File: src/rtl/nbit_serial_subtractor_pkg.sv
// Shared definitions for the slice-serial subtractor: FSM encoding, default slice count
// and the index-width helper.
package nbit_serial_subtractor_pkg;

  typedef enum logic [1:0] {
    ST_IDLE = 2'd0,
    ST_BUSY = 2'd1,
    ST_DONE = 2'd2
  } state_e;

  localparam int DEF_WIDTH = 64;
  localparam int DEF_SLICE = 8;
  localparam int NSLICE    = DEF_WIDTH / DEF_SLICE;

  // clog2 with a floor of one bit so a single-slice build still has an index register.
  function automatic int idx_width(input int n);
    return (n > 1) ? $clog2(n) : 1;
  endfunction

  localparam int IDX_W = idx_width(NSLICE);

endpackage

File: src/rtl/nbit_serial_subtractor_cla_slice.sv
// Combinational W-bit carry-lookahead adder built from per-bit generate/propagate terms.
module cla_slice #(
  parameter int W = 8
) (
  input  logic [W-1:0] a,
  input  logic [W-1:0] b,
  input  logic         cin,
  output logic [W-1:0] sum,
  output logic         cout
);

  logic [W-1:0] g;
  logic [W-1:0] p;
  logic [W:0]   carry;

  assign g        = a & b;
  assign p        = a ^ b;
  assign carry[0] = cin;

  // Each carry is the flat OR of every generate term propagated up to it, not a ripple chain.
  for (genvar gi = 0; gi < W; gi++) begin : g_carry
    logic cc;
    logic pp;
    always_comb begin
      cc = g[gi];
      pp = p[gi];
      for (int j = gi - 1; j >= 0; j--) begin
        cc = cc | (pp & g[j]);
        pp = pp & p[j];
      end
      cc = cc | (pp & cin);
    end
    assign carry[gi+1] = cc;
  end

  assign sum  = p ^ carry[W-1:0];
  assign cout = carry[W];

endmodule

File: src/rtl/nbit_serial_subtractor.sv
// WIDTH-bit subtractor D = X - Y - initBin, one SLICE-bit lookahead stage per clock,
// LSB slice first, with valid/ready handshakes on both sides.
module nbit_serial_subtractor
  import nbit_serial_subtractor_pkg::*;
#(
  parameter int WIDTH = DEF_WIDTH,
  parameter int SLICE = DEF_SLICE
) (
  input  logic             clk,
  input  logic             rst_n,
  input  logic             in_valid,
  output logic             in_ready,
  input  logic [WIDTH-1:0] X,
  input  logic [WIDTH-1:0] Y,
  input  logic             initBin,
  output logic             out_valid,
  input  logic             out_ready,
  output logic [WIDTH-1:0] D,
  output logic             Bout,
  output logic             Ovf
);

  localparam int NS = WIDTH / SLICE;
  localparam int KW = idx_width(NS);
  localparam int BW = idx_width(WIDTH);
  localparam logic [KW-1:0] K_LAST = KW'(NS - 1);

  state_e            state_q, state_d;
  logic [WIDTH-1:0]  x_q, y_q, d_q;
  logic              c_q, bout_q, ovf_q;
  logic [KW-1:0]     k_q;
  logic [BW-1:0]     base;
  logic [SLICE-1:0]  slice_sum;
  logic              slice_cout;
  logic              accept, last_slice;

  assign accept     = (state_q == ST_IDLE) && in_valid;
  assign last_slice = (k_q == K_LAST);
  assign base       = BW'(k_q) * BW'(SLICE);

  // Subtraction as X + ~Y + c, where c enters as the inverted borrow.
  cla_slice #(.W(SLICE)) u_cla (
    .a    (x_q[base +: SLICE]),
    .b    (~y_q[base +: SLICE]),
    .cin  (c_q),
    .sum  (slice_sum),
    .cout (slice_cout)
  );

  always_ff @(posedge clk or negedge rst_n) begin
    if (!rst_n) state_q <= ST_IDLE;
    else        state_q <= state_d;
  end

  always_comb begin
    state_d = state_q;
    case (state_q)
      ST_IDLE: if (in_valid)   state_d = ST_BUSY;
      ST_BUSY: if (last_slice) state_d = ST_DONE;
      ST_DONE: if (out_ready)  state_d = ST_IDLE;
      default:                 state_d = ST_IDLE;
    endcase
  end

  always_comb begin
    in_ready  = (state_q == ST_IDLE);
    out_valid = (state_q == ST_DONE);
  end

  always_ff @(posedge clk or negedge rst_n) begin
    if (!rst_n) begin
      x_q    <= '0;
      y_q    <= '0;
      d_q    <= '0;
      c_q    <= 1'b0;
      k_q    <= '0;
      bout_q <= 1'b0;
      ovf_q  <= 1'b0;
    end else if (accept) begin
      x_q <= X;
      y_q <= Y;
      c_q <= ~initBin;
      k_q <= '0;
    end else if (state_q == ST_BUSY) begin
      d_q[base +: SLICE] <= slice_sum;
      c_q                <= slice_cout;
      k_q                <= last_slice ? '0 : k_q + 1'b1;
      if (last_slice) begin
        bout_q <= ~slice_cout;
        ovf_q  <= (x_q[WIDTH-1] ^ y_q[WIDTH-1]) & (slice_sum[SLICE-1] ^ x_q[WIDTH-1]);
      end
    end
  end

  assign D    = d_q;
  assign Bout = bout_q;
  assign Ovf  = ovf_q;

endmodule
File: config.mk
export PLATFORM = ihp-sg13g2
export DESIGN_NAME = nbit_serial_subtractor
export DESIGN_NICKNAME = d
export VERILOG_FILES = /design/src/rtl/nbit_serial_subtractor_pkg.sv /design/src/rtl/nbit_serial_subtractor_cla_slice.sv /design/src/rtl/nbit_serial_subtractor.sv
export SDC_FILE = /design/constraint.sdc
export NUM_CORES = 1
export LEC_CHECK = 0
export BUFFER_PORTS_ARGS = -buffer_cell sg13g2_buf_2
export CAP_MARGIN = 20
export CELL_PAD_IN_SITES_DETAIL_PLACEMENT = 0
export CELL_PAD_IN_SITES_GLOBAL_PLACEMENT = 2
export CORE_ASPECT_RATIO = 2
export CORE_UTILIZATION = 40
export DETAILED_ROUTE_END_ITERATION = 10
export PLACE_DENSITY_LB_ADDON = 0.25
export SYNTH_ARGS = -nofsm -noshare
export SYNTH_HDL_FRONTEND = slang
export SYNTH_SLANG_ARGS = --single-unit
File: constraint.sdc
create_clock -name clk -period 6.1 [get_ports clk]
set_clock_uncertainty 0.05 [all_clocks]
set_input_delay 0.915 -clock clk [delete_from_list [all_inputs] [get_ports clk]]
set_output_delay 0.915 -clock clk [all_outputs]
set_load 0.01 [all_outputs]
* Word-level counts from Yosys, hierarchy flattened
Cells that the tools add are included.
** Operators by class
- Add/sub/neg operators :: 2
- Equal/unequal tests :: 6
- Shift operators :: 4
- Mux-type cells :: 10
- Bitwise operators :: 110
- Reductions and logical operators :: 6
** Operators by type and width (count)
- 64-bit by 7-bit variable part select with 8-bit output :: 2
- 1-bit bitwise AND :: 65
- 64-bit bitwise mux :: 1
- 8-bit by 8-bit variable shift with 64-bit output (first input constant) :: 1
- 8-bit by 8-bit variable part select with 64-bit output :: 1
- 1-bit OR :: 36
- 8-bit XOR :: 2
- 3-bit 2-to-1 mux :: 3
- 8-bit bitwise AND :: 1
- 6-bit negator with 8-bit output :: 1
- 8-bit inverter :: 1
- 2-bit 2-to-1 mux :: 3
- 2-bit one-hot mux with 3 select lines :: 1
- 3-bit AND reduction :: 2
- 2-bit inequality test (second input constant) :: 2
- 3-bit by 1-bit adder with 3-bit output (second input constant) :: 1
- 3-bit equality test (second input constant) :: 1
- 1-bit inverter :: 3
- 2-bit by 1-bit equality test with 1-bit output (second input constant) :: 1
- 2-bit equality test (second input constant) :: 1
- 2-bit logical NOT :: 1
- 1-bit 2-to-1 mux :: 2
- 2-bit by 1-bit inequality test with 1-bit output (second input constant) :: 1
- 2-bit AND reduction :: 1
- other kinds (3) :: 4
** Word-level totals
- Register bits :: 200
- Output and inout port bits :: 68
- Word-level logic and storage cells :: 146

* Depth between registers and ports, before layout
Gate-level depths: netlist of run 1.
- Depth after elaboration :: 14
- Depth in mapped cells :: 16
- Depth with buffers taken out :: 11

* Cells and area by module
A second synthesis of run 1 with hierarchy kept.
** Second synthesis, totals
- Cell total of the unflattened synthesis :: 616
- Area total of the unflattened synthesis :: 16612.5 µm²
** Modules (own cells, without submodules)
- nbit_serial_subtractor :: instances 1, cells an instance 555, area each 15972.1 µm²
- cla_slice :: instances 1, cells an instance 61, area each 640.4 µm²

* Worst setup path after synthesis of run 1
Ideal clock, no wire load.
- Kind :: register -> register
- Start :: register k_q[2]
- End :: register ovf_q, in the netlist Ovf
- Library setup time :: 0.121 ns
- Arrival time :: 1.992 ns
- Data required time :: 5.929 ns
- Path slack :: 3.937 ns
- Stages on the path, launching flop included :: 14
- Path buffers :: 2
- Period minus slack after synthesis :: 2.163 ns
- Cells stage by stage :: dfrbpq_1 > buf_16 > mux4_1 > inv_1 > a221oi_1 > o21ai_1 > a221oi_1 > o21ai_1 > buf_4 > nand3_1 > nand4_1 > nor4_2 > mux2_2 > a21oi_2
** Between the ends
- Cells in the longest elaborated chain, start to end :: 14
** RTL lines
- start, declared :: line nbit_serial_subtractor.sv:31 : logic [KW-1:0] k_q;
- start signal, assigned :: line nbit_serial_subtractor.sv:87 : k_q <= last_slice ? '0 : k_q + 1'b1;
- 64-bit by 7-bit variable part select with 8-bit output :: line nbit_serial_subtractor.sv:44 : .b (~y_q[base +: SLICE]),
- 8-bit inverter :: line nbit_serial_subtractor.sv:44
- 8-bit XOR or 8-bit bitwise AND (tied branches) :: line nbit_serial_subtractor_cla_slice.sv:17, nbit_serial_subtractor_cla_slice.sv:16
- 1-bit bitwise AND (on tied branches) :: line nbit_serial_subtractor_cla_slice.sv:28, nbit_serial_subtractor_cla_slice.sv:29
- 1-bit OR (tied with other cells) (5 in series) :: line nbit_serial_subtractor_cla_slice.sv:28 : cc = cc | (pp & g[j]);
- 1-bit OR or 1-bit bitwise AND (tied branches) :: line nbit_serial_subtractor_cla_slice.sv:28, nbit_serial_subtractor_cla_slice.sv:31
- 1-bit OR :: line nbit_serial_subtractor_cla_slice.sv:31 : cc = cc | (pp & cin);
- 8-bit XOR :: line nbit_serial_subtractor_cla_slice.sv:36 : assign sum = p ^ carry[W-1:0];
- 1-bit XOR :: line nbit_serial_subtractor.sv:90 : ovf_q <= (x_q[WIDTH-1] ^ y_q[WIDTH-1]) & (slice_sum[SLICE-1] ^ x_q[WIDTH-1]);
- 1-bit bitwise AND :: line nbit_serial_subtractor.sv:90
- end signal, assigned :: line nbit_serial_subtractor.sv:90
- end, declared :: line nbit_serial_subtractor.sv:30 : logic c_q, bout_q, ovf_q;
Parallel ways exist; a longest one is shown, timed or not.
A chain may end at the register's enable or synchronous reset.

* Worst setup path after layout of run 1
- Start :: register k_q[1]
- End :: register ovf_q, in the netlist Ovf
Same word-level chain as after synthesis.

==> metrics.txt, run 1 <==
Synth cell types 33; fmax slightly above 300 MHz; #FFs+latches synth 200; reg2reg path depth 15; worst rel slew slack 0.743; largest area contributor in the netlist dfrbpq_1; Critical Path RT around 6.2 ns; row cnt 75; vias after detailed routing 6053; CTS tree built; endpoint class of the critical path register; register area share after synthesis 0.590; ant diodes 0; Setup violations, final 0; drt wl/cell approximately 36 um; CP startpoint kind register; dpl cell area approximately 0.018 mm^2; Synth Flop Type dfrbpq_1; crit path from k_q[1]$_DFFE_PN0P_; crit path to Ovf$_DFFE_PN0P_; # hold bufs at CTS 0; DRT Metal2 WL 18300 um; mux share of post-synthesis cell area 0.259; max-cap violations 0; Critical Path Fanout Max 8; DRC 0; cts bufs inserted just under 50; filler cell count 2203; Mapped Cells between 600 and 700; Hold Fails Final Rpt 0; initial antenna violation count 0; DP Wirelength ~28000 um; post-layout minimum cycle time ~3.2 ns; R2R Path Start k_q[1]$_DFFE_PN0P_; critical path class reg -> reg; Die Wd roughly 180 um; Gates resized, CTS repair 0; max-slew violations 0; Critical R2R Capture Ovf$_DFFE_PN0P_; Antenna Violating Nets Remaining 0; Clock Latency Late Sink between 0.2 and 0.3 ns; root buffer cell buf_16; die area between 0.05 and 0.06 mm^2; Metal3 Routed Length ~16000 um; core area ~0.04 mm^2; syn avg cell area 24.7 um^2; most numerous cell in the Yosys netlist dfrbpq_1; initial core utilization 0.408; final wirelength ~34000 um; Initial DRC Count ~290; RSZ-0062 raised after global routing false; status finished, violations left; Storage cell area just under 0.01 mm^2; layout cell share with drive strength beyond 1 0.275; routed wl Metal4 around 500 um; Mapped Nets 805; I/O Buffers 200; largest net degree at the start of global routing 17; Post-Syn Area approximately 0.017 mm^2; Synth top area share 0.590; Via density ~6.2; Placer Congestion roughly 0.56; Final TNS setup 0 ns; tap cell count 0; max-fanout violation count 1; nets ~1100; clock transition at the registers of the reported paths ~0.020 ns; warnings from Yosys 1; complex-gate fraction of the synthesized area 0.0380; XOR/XNOR Fraction of Synth Area 0.0105; failing checks fanout limit; Hold Crit Start D[3]$_DFFE_PN0P_; first-pass GRT wire length slightly above 50000 um; top cells by count, synth dfrbpq_1 (200), mux2_1 (176), nor2_1 (49); gr usage total 0.0807; post-CTS setup buffer count 0; hold crit path type reg -> reg; global route overflow 0; drt pass-1 iters 6; Synth area leaders dfrbpq_1 (59%), mux2_1 (19%), mux4_1 (5.1%); register-to-register path setup slack around 2.9 ns; Arr. time, crit path roughly 3.4 ns; Clock Tree Buf Depth 3; vias in the first global route between 6000 and 7000; largest family of logic cells by synthesized area multiplexers; CTS H-tree lvls 5; Slew @ Worst Pin ~0.64 ns; design area 0.0207 mm^2; final period utilization 0.530; Simple-Gate Fraction of Synth Area 0.0671; CTS sink cnt 200; Die Y about 320 um; Area Overhead vs Synth 25.0%; Multi-input gate area 0.00621 mm^2; IO Count 201
-- layer usage --
metal / part of all wire / vias up / global-route usage
Metal5: 0.00035 / - / 0
Metal4: 0.015 / 4 / 0.000607
Metal3: 0.45 / 93 / 0.131
Metal2: 0.53 / 2786 / 0.197
Metal1: - / 3170 / -
-- layout make-up --
cell class,instances,share of cell area
timing repair buffer,283,0.116
multi-input combinational,419,0.299
inverter,10,0.00271
sequential,200,0.472
clock buffer,49,0.107
clock inverter,8,0.00210
-- cell usage in the layout, fill, tap and decap left out, types with 4 or more instances in the layout --
cell type  synthesis  routed
nand2b_1          16      16
mux4_1            22      22
mux2_1           176     176
nand3_1           13      13
nor3_1            12      12
xnor2_1            9       9
nand2_1           16      16
buf_16             3      49
inv_1              9      17
o21ai_1           18      18
buf_2              5     200
a21oi_1           36      36
dfrbpq_1         200     200
buf_1             27      83
nor2_1            49      49
mux2_2            13      13
a22oi_1            4       4
nor2b_1            9       9
-- registers in the layout, summed over array words and instances, names as in the netlist --
signal and flops:
c_q 1, k_q 3, y_q 64, x_q 64, Bout 1, Ovf 1
D 64, state_q 2
-- critical path: stages, from the launching register on --
cell and delay, ns:
dfrbpq_1 0.22, buf_1 0.23, buf_1 0.19, buf_1 0.24
buf_1 0.29, mux4_1 0.20, mux2_2 0.19, a221oi_1 0.19
o21ai_1 0.19, buf_1 0.15, nand3_1 0.06, nand4_1 0.13
nor4_2 0.30, buf_1 0.21, mux2_2 0.21, a21oi_2 0.06
-- cell families (layout without fill, tap and decap cells) --
family                    count (synthesis)  count (layout)
muxes                                   211             211
DFF                                     200             200
and+or+nand+nor                         131             131
AOI/OAI and AO/OA                        65              65
buffers and inverters                    53             350
xor gates and xnor gates                 12              12
-- how the worst min path moves through the flow --
stage	endpoint	slack (ns)	cells after the start
5_1_grt	D[10]$_DFFE_PN0P_	0.27	2
2_1_floorplan	x_q[4]$_DFFE_PN0P_	0.25	1
3_3_place_gp	D[24]$_DFFE_PN0P_	0.24	2
3_5_place_dp	D[59]$_DFFE_PN0P_	0.25	2
6_report	D[3]$_DFFE_PN0P_	0.25	2
4_1_cts	D[59]$_DFFE_PN0P_	0.26	2
-- stage by stage --
step | worst slack [ns] | hold slack (ns) | utilization | cells
after floorplan | 3.94 | 0.247 | - | 672
after global placement | 3.00 | 0.244 | 0.454 | 912
after detailed placement | 2.88 | 0.246 | 0.454 | 912
after CTS | 2.87 | 0.256 | 0.510 | 969
after global routing | 2.63 | 0.271 | 0.510 | 969
final | 2.87 | 0.254 | 0.510 | 969
Power of run 1 is left out: the tool's default activity adds up to more than one toggle a clock period on the data nets, which glitch-free logic cannot reach.
==> run 2, diff against run 1 <==
- ABC_AREA: not set -> 1
- CORE_UTILIZATION: 40 -> 34
- clock period: 6.1 -> 2.9 ns (I/O delays scaled with it)
==> run 2 against run 1 <==
  * The flow still finishes with violations (fanout limit)
  * Synthesized cell count rose by 22%
  * Fmax is 34% higher
  * Global-route usage is 0.46 points lower
  * Largest cell class unchanged
  * Die area rose by 13%
  * Critical path type unchanged
  * Highest routed layer is now Metal4
  * Cell count grew 17%
  * Synthesized area decreased by 2.2%
==> metrics.txt, run 2 <==
Stages on worst setup path 15; Hold Path Stages 2; initial core utilization 0.344; #FFs+latches synth 200; drt pass-1 iters 4; IO Count between 200 and 250; Cell Chain, Critical Path inv_2 > nor2_1 > buf_1 > buf_1 > buf_1 > a221oi_1 > nand3_1 > o21ai_1 > nor2_1 > nor2b_1 > nand2_2 > nand3_1 > nand3_1 > nand2_2 > a21oi_2; root buffer cell buf_16; Initial DRC Count around 340; Clock Tree Buf Depth 3; crit-path max cell delay 0.27 ns; largest area contributor in the netlist dfrbpq_1; max-cap violations 0; WP buf/inv 4; filler cell count 2853; core area 0.0472 mm^2; most common cell after layout, fill and taps aside buf_2; Setup violations, final 0; Die Y roughly 340 um; cts bufs inserted 49; Synth cell types 27; Gates resized, CTS repair 0; Simple-Gate Fraction of Synth Area 0.130; hold crit path type reg -> reg; most frequent cells in the layout buf_2 (201), dfrbpq_1 (200), nor2_1 (115); register area share after synthesis 0.604; Clock Latency Late Sink between 0.2 and 0.3 ns; Placer Congestion ~0.52; Critical Path RT between 3 and 4 ns; Synth top area share 0.604; global route overflow 0; Arr. time, crit path ~2.5 ns; tap cell count 0; clock transition at the registers of the reported paths about 0.020 ns; CP max-delay cell nor2_1; Post-Syn Area 0.0162 mm^2; post-layout minimum cycle time about 2.4 ns; CTS H-tree lvls 5; failing checks fanout limit; initial antenna violation count 0; Final TNS setup 0 ns; top cells by count, synth dfrbpq_1 (200), nor2_1 (115), mux2_1 (110); DRC 0; Synth area leaders dfrbpq_1 (60%), mux2_1 (12%), a21oi_1 (5.2%); fmax approximately 420 MHz; reg2reg path depth 15; mux share of post-synthesis cell area 0.123; largest family of logic cells by synthesized area simple AND/OR/NAND/NOR gates; Multi-input gate area between 0.005 and 0.006 mm^2; drt wl/cell roughly 33 um; XOR/XNOR Fraction of Synth Area 0.00537; warnings from Yosys 1; CTS tree built; die area roughly 0.065 mm^2; largest net degree at the start of global routing 17; syn avg cell area roughly 20 um^2; Via density 5.85; Area Overhead vs Synth 26.8%; max-slew violations 0; vias in the first global route approximately 7200; status finished, violations left; Slew @ Worst Pin approximately 0.63 ns; Mapped Cells around 820; Die Wd 189 um; post-CTS setup buffer count 0; CP startpoint kind register; Synth Flop Type dfrbpq_1; nets ~1300; critical path class reg -> reg; # hold bufs at CTS 0; I/O Buffers 200; row cnt between 80 and 90; Storage cell area about 0.01 mm^2; worst rel slew slack 0.747; final wirelength around 37000 um; complex-gate fraction of the synthesized area 0.0944; Antenna Violating Nets Remaining 0; CTS sink cnt 200; final period utilization 0.831; max-fanout violation count 1; Critical Path Fanout Max 8; gr usage total 0.0761; endpoint class of the critical path register; Hold Fails Final Rpt 0; vias after detailed routing 6640; first-pass GRT wire length about 54000 um; layout cell share with drive strength beyond 1 0.249; Mapped Nets between 900 and 1000; DP Wirelength between 20000 and 30000 um; RSZ-0062 raised after global routing false; most numerous cell in the Yosys netlist dfrbpq_1; critical path's top delay family simple AND/OR/NAND/NOR gates; ant diodes 0
[run 2: cell count changes after synthesis, moves of 11 or more]
cell	change
a21oi_1	+57
inv_1	+24
mux2_1	-66
mux2_2	-13
mux4_1	-22
nand2_1	+65
nand2_2	+14
nand3_1	+11
nor2_1	+66
[run 2: path summary, 6_finish.rpt]
| path | startpoint | endpoint | slack (ns) |
|---|---|---|---|
| min reg2reg | x_q[40]$_DFFE_PN0P_ | x_q[40]$_DFFE_PN0P_ | 0.24 |
| min | x_q[40]$_DFFE_PN0P_ | x_q[40]$_DFFE_PN0P_ | 0.24 |
| max reg2reg | k_q[0]$_DFFE_PN0P_ | D[55]$_DFFE_PN0P_ | 0.49 |
| max in group asynchronous | rst_n | D[20]$_DFFE_PN0P_ | 1.65 |
| min in group asynchronous | rst_n | x_q[50]$_DFFE_PN0P_ | 0.47 |
| max | k_q[0]$_DFFE_PN0P_ | D[55]$_DFFE_PN0P_ | 0.49 |
[run 2: logic make-up (layout without fill, tap and decap cells)]
| family | Yosys count | in the layout |
|---|---|---|
| and+or+nand+nor | 267 | 267 |
| DFF | 200 | 200 |
| AOI/OAI and AO/OA | 154 | 154 |
| muxes | 110 | 110 |
| buffers and inverters | 82 | 398 |
| xor gates and xnor gates | 6 | 6 |
[run 2: cell type report]
| cell class | instances | share of cell area |
|---|---|---|
| clock buffer | 49 | 0.108 |
| sequential | 200 | 0.476 |
| clock inverter | 8 | 0.00212 |
| multi-input combinational | 537 | 0.278 |
| inverter | 37 | 0.0105 |
| timing repair buffer | 304 | 0.125 |
[run 2: worst register-to-register path, stage by stage (launching register included)]
cell and delay (ns):
dfrbpq_1 0.23, inv_2 0.07, nor2_1 0.27, buf_1 0.21
buf_1 0.20, buf_1 0.21, a221oi_1 0.11, nand3_1 0.08
o21ai_1 0.07, nor2_1 0.09, nor2b_1 0.06, nand2_2 0.04
nand3_1 0.16, nand3_1 0.11, nand2_2 0.23, a21oi_2 0.09
[run 2: layer usage]
layer	global-route usage	wire, um	part of all wire
Metal5	0	0	0
Metal4	0.000410	455	0.012
Metal3	0.124	17000	0.46
Metal2	0.186	19500	0.53
[run 2: through the flow]
step           setup slack, ns  utilization  hold WS (ns)  std cells  cell area (um^2)
5_1_grt                  0.188        0.436         0.229       1135             20600
6_report                 0.491        0.436         0.238       1135             20600
3_5_place_dp             0.447        0.388         0.233       1078             18300
3_3_place_gp             0.497        0.388         0.230       1078             18300
2_1_floorplan             1.26            -         0.216        819             16200
4_1_cts                  0.438        0.436         0.223       1135             20600
Power of run 2 is left out for the same reason.
==> run 3, diff against run 2 <==
- CORE_UTILIZATION: 34 -> 38
- clock period: 2.9 -> 2.5 ns (I/O delays scaled with it)
==> run 3 against run 2 <==
  * The run still ends with fanout limit unresolved
  * Count of clock-buffer cells in the layout is the same
  * Non-clock buffer count grew 1
  * First-iteration DRC count is 37% lower
  * Critical path depth is the same
  * Critical endpoint is now D[31]$_DFFE_PN0P_
==> metrics.txt, run 3 (same netlist as run 2, synthesis figures left out) <==
status finished, violations left; failing checks fanout limit; Hold Fails Final Rpt 0; # hold bufs at CTS 0; post-layout minimum cycle time around 2.2 ns; critical path class reg -> reg; Gates resized, CTS repair 0; clock transition at the registers of the reported paths around 0.02 ns; Clock Latency Late Sink slightly below 0.3 ns; initial antenna violation count 0; DP Wirelength around 29000 um; CTS H-tree lvls 5; Storage cell area 0.00980 mm^2; max-cap violations 0; global route overflow 0; crit-path max cell delay 0.26 ns; endpoint class of the critical path register; root buffer cell buf_16; most frequent cells in the layout buf_2 (209), dfrbpq_1 (200), nor2_1 (115); gr usage total 0.0831; die area just under 0.06 mm^2; Area Overhead vs Synth 27.1%; Stages on worst setup path 15; routed wl Metal4 between 700 and 800 um; reg2reg path depth 15; IO Count 201; largest net degree at the start of global routing 17; DRT Metal2 WL 18600 um; initial core utilization 0.388; CP startpoint kind register; vias in the first global route ~7100; CTS tree built; cts bufs inserted 49; Placer Congestion around 0.55; Critical Path Fanout Max 8; drt pass-1 iters 4; core area approximately 0.042 mm^2; Final TNS setup 0 ns; drt wl/cell around 32 um; CP max-delay cell dfrbpq_1; Die Y between 300 and 400 um; ant diodes 0; worst rel slew slack 0.758; Hold Path Stages 3; post-CTS setup buffer count 0; CTS sink cnt 200; Arr. time, crit path between 2 and 2.5 ns; most common cell after layout, fill and taps aside buf_2; crit path from k_q[1]$_DFFE_PN0P_; critical path's top delay family simple AND/OR/NAND/NOR gates; row cnt 76; Multi-input gate area ~0.0057 mm^2; Hold Crit Start Y[43]; Clock Tree Buf Depth 3; RSZ-0062 raised after global routing false; Initial DRC Count approximately 210; filler cell count approximately 2400; layout cell share with drive strength beyond 1 0.258; nets roughly 1300; Via density 5.88; max-fanout violation count 1; Die Wd ~180 um; final wirelength about 36000 um; I/O Buffers 200; R2R Path Start k_q[1]$_DFFE_PN0P_; Slew @ Worst Pin between 0.6 and 0.7 ns; Cell Chain, Critical Path buf_1 > inv_4 > nor2_2 > buf_2 > buf_1 > a221oi_1 > nand3_1 > o21ai_1 > nor2_1 > nor2b_1 > nand2_2 > nand3_1 > nand3_1 > nand2_2 > a21oi_2; DRC 0; hold crit path type in -> reg; tap cell count 0; fmax approximately 450 MHz; cell repeated most along the worst path nand3_1; vias after detailed routing ~6700; WP buf/inv 4; first-pass GRT wire length between 50000 and 60000 um; Metal3 Routed Length 16900 um; register-to-register path setup slack ~0.29 ns; Antenna Violating Nets Remaining 0; max-slew violations 0; Setup violations, final 0; final period utilization 0.885; Critical Path RT between 2 and 3 ns
==> run 3: cell types whose count changed in the layout (fill, tap and decap cells not counted), sizes merged <==
cell,previous run,this run
buf,353,354
==> run 3: worst paths after layout <==
check / to
setup / recovery: D[31]$_DFFE_PN0P_
hold / removal: y_q[43]$_DFFE_PN0P_
setup reg to reg: D[31]$_DFFE_PN0P_
hold reg to reg: x_q[40]$_DFFE_PN0P_
max in group asynchronous: D[37]$_DFFE_PN0P_
min in group asynchronous: y_q[35]$_DFFE_PN0P_
==> run 3: routing by layer <==
layer   part of all wire  track usage
Metal4             0.021      0.00346
Metal3              0.47        0.136
Metal5                 0            0
Metal2              0.51        0.200
==> run 3: stage by stage <==
stage	hold WS [ns]	cell area [um^2]	setup WS, ns	std cells	util
floorplan	0.216	16200	0.859	819	-
global placement	0.234	18400	0.284	1079	0.439
detailed placement	0.240	18400	0.251	1079	0.439
CTS	0.180	20600	0.248	1136	0.494
global route	0.180	20600	0.0151	1136	0.494
finish	0.212	20600	0.287	1136	0.494
==> run 3: worst min-delay path, delay by kind of cell <==
family / cells / cell delay [ns]
AO/OA/AOI/OAI: 1 / 0.03
AND/OR/NAND/NOR: 1 / 0.03
buffers and inverters: 1 / 0.05
==> run 3: final cells by class <==
class,instances,share of cell area
Timing Repair Buffer,305,0.127
Inverter,37,0.0105
Sequential cell,200,0.475
Multi-Input combinational cell,537,0.278
Clock inverter,8,0.00211
Clock buffer,49,0.108
Power of run 3 is left out for the same reason.
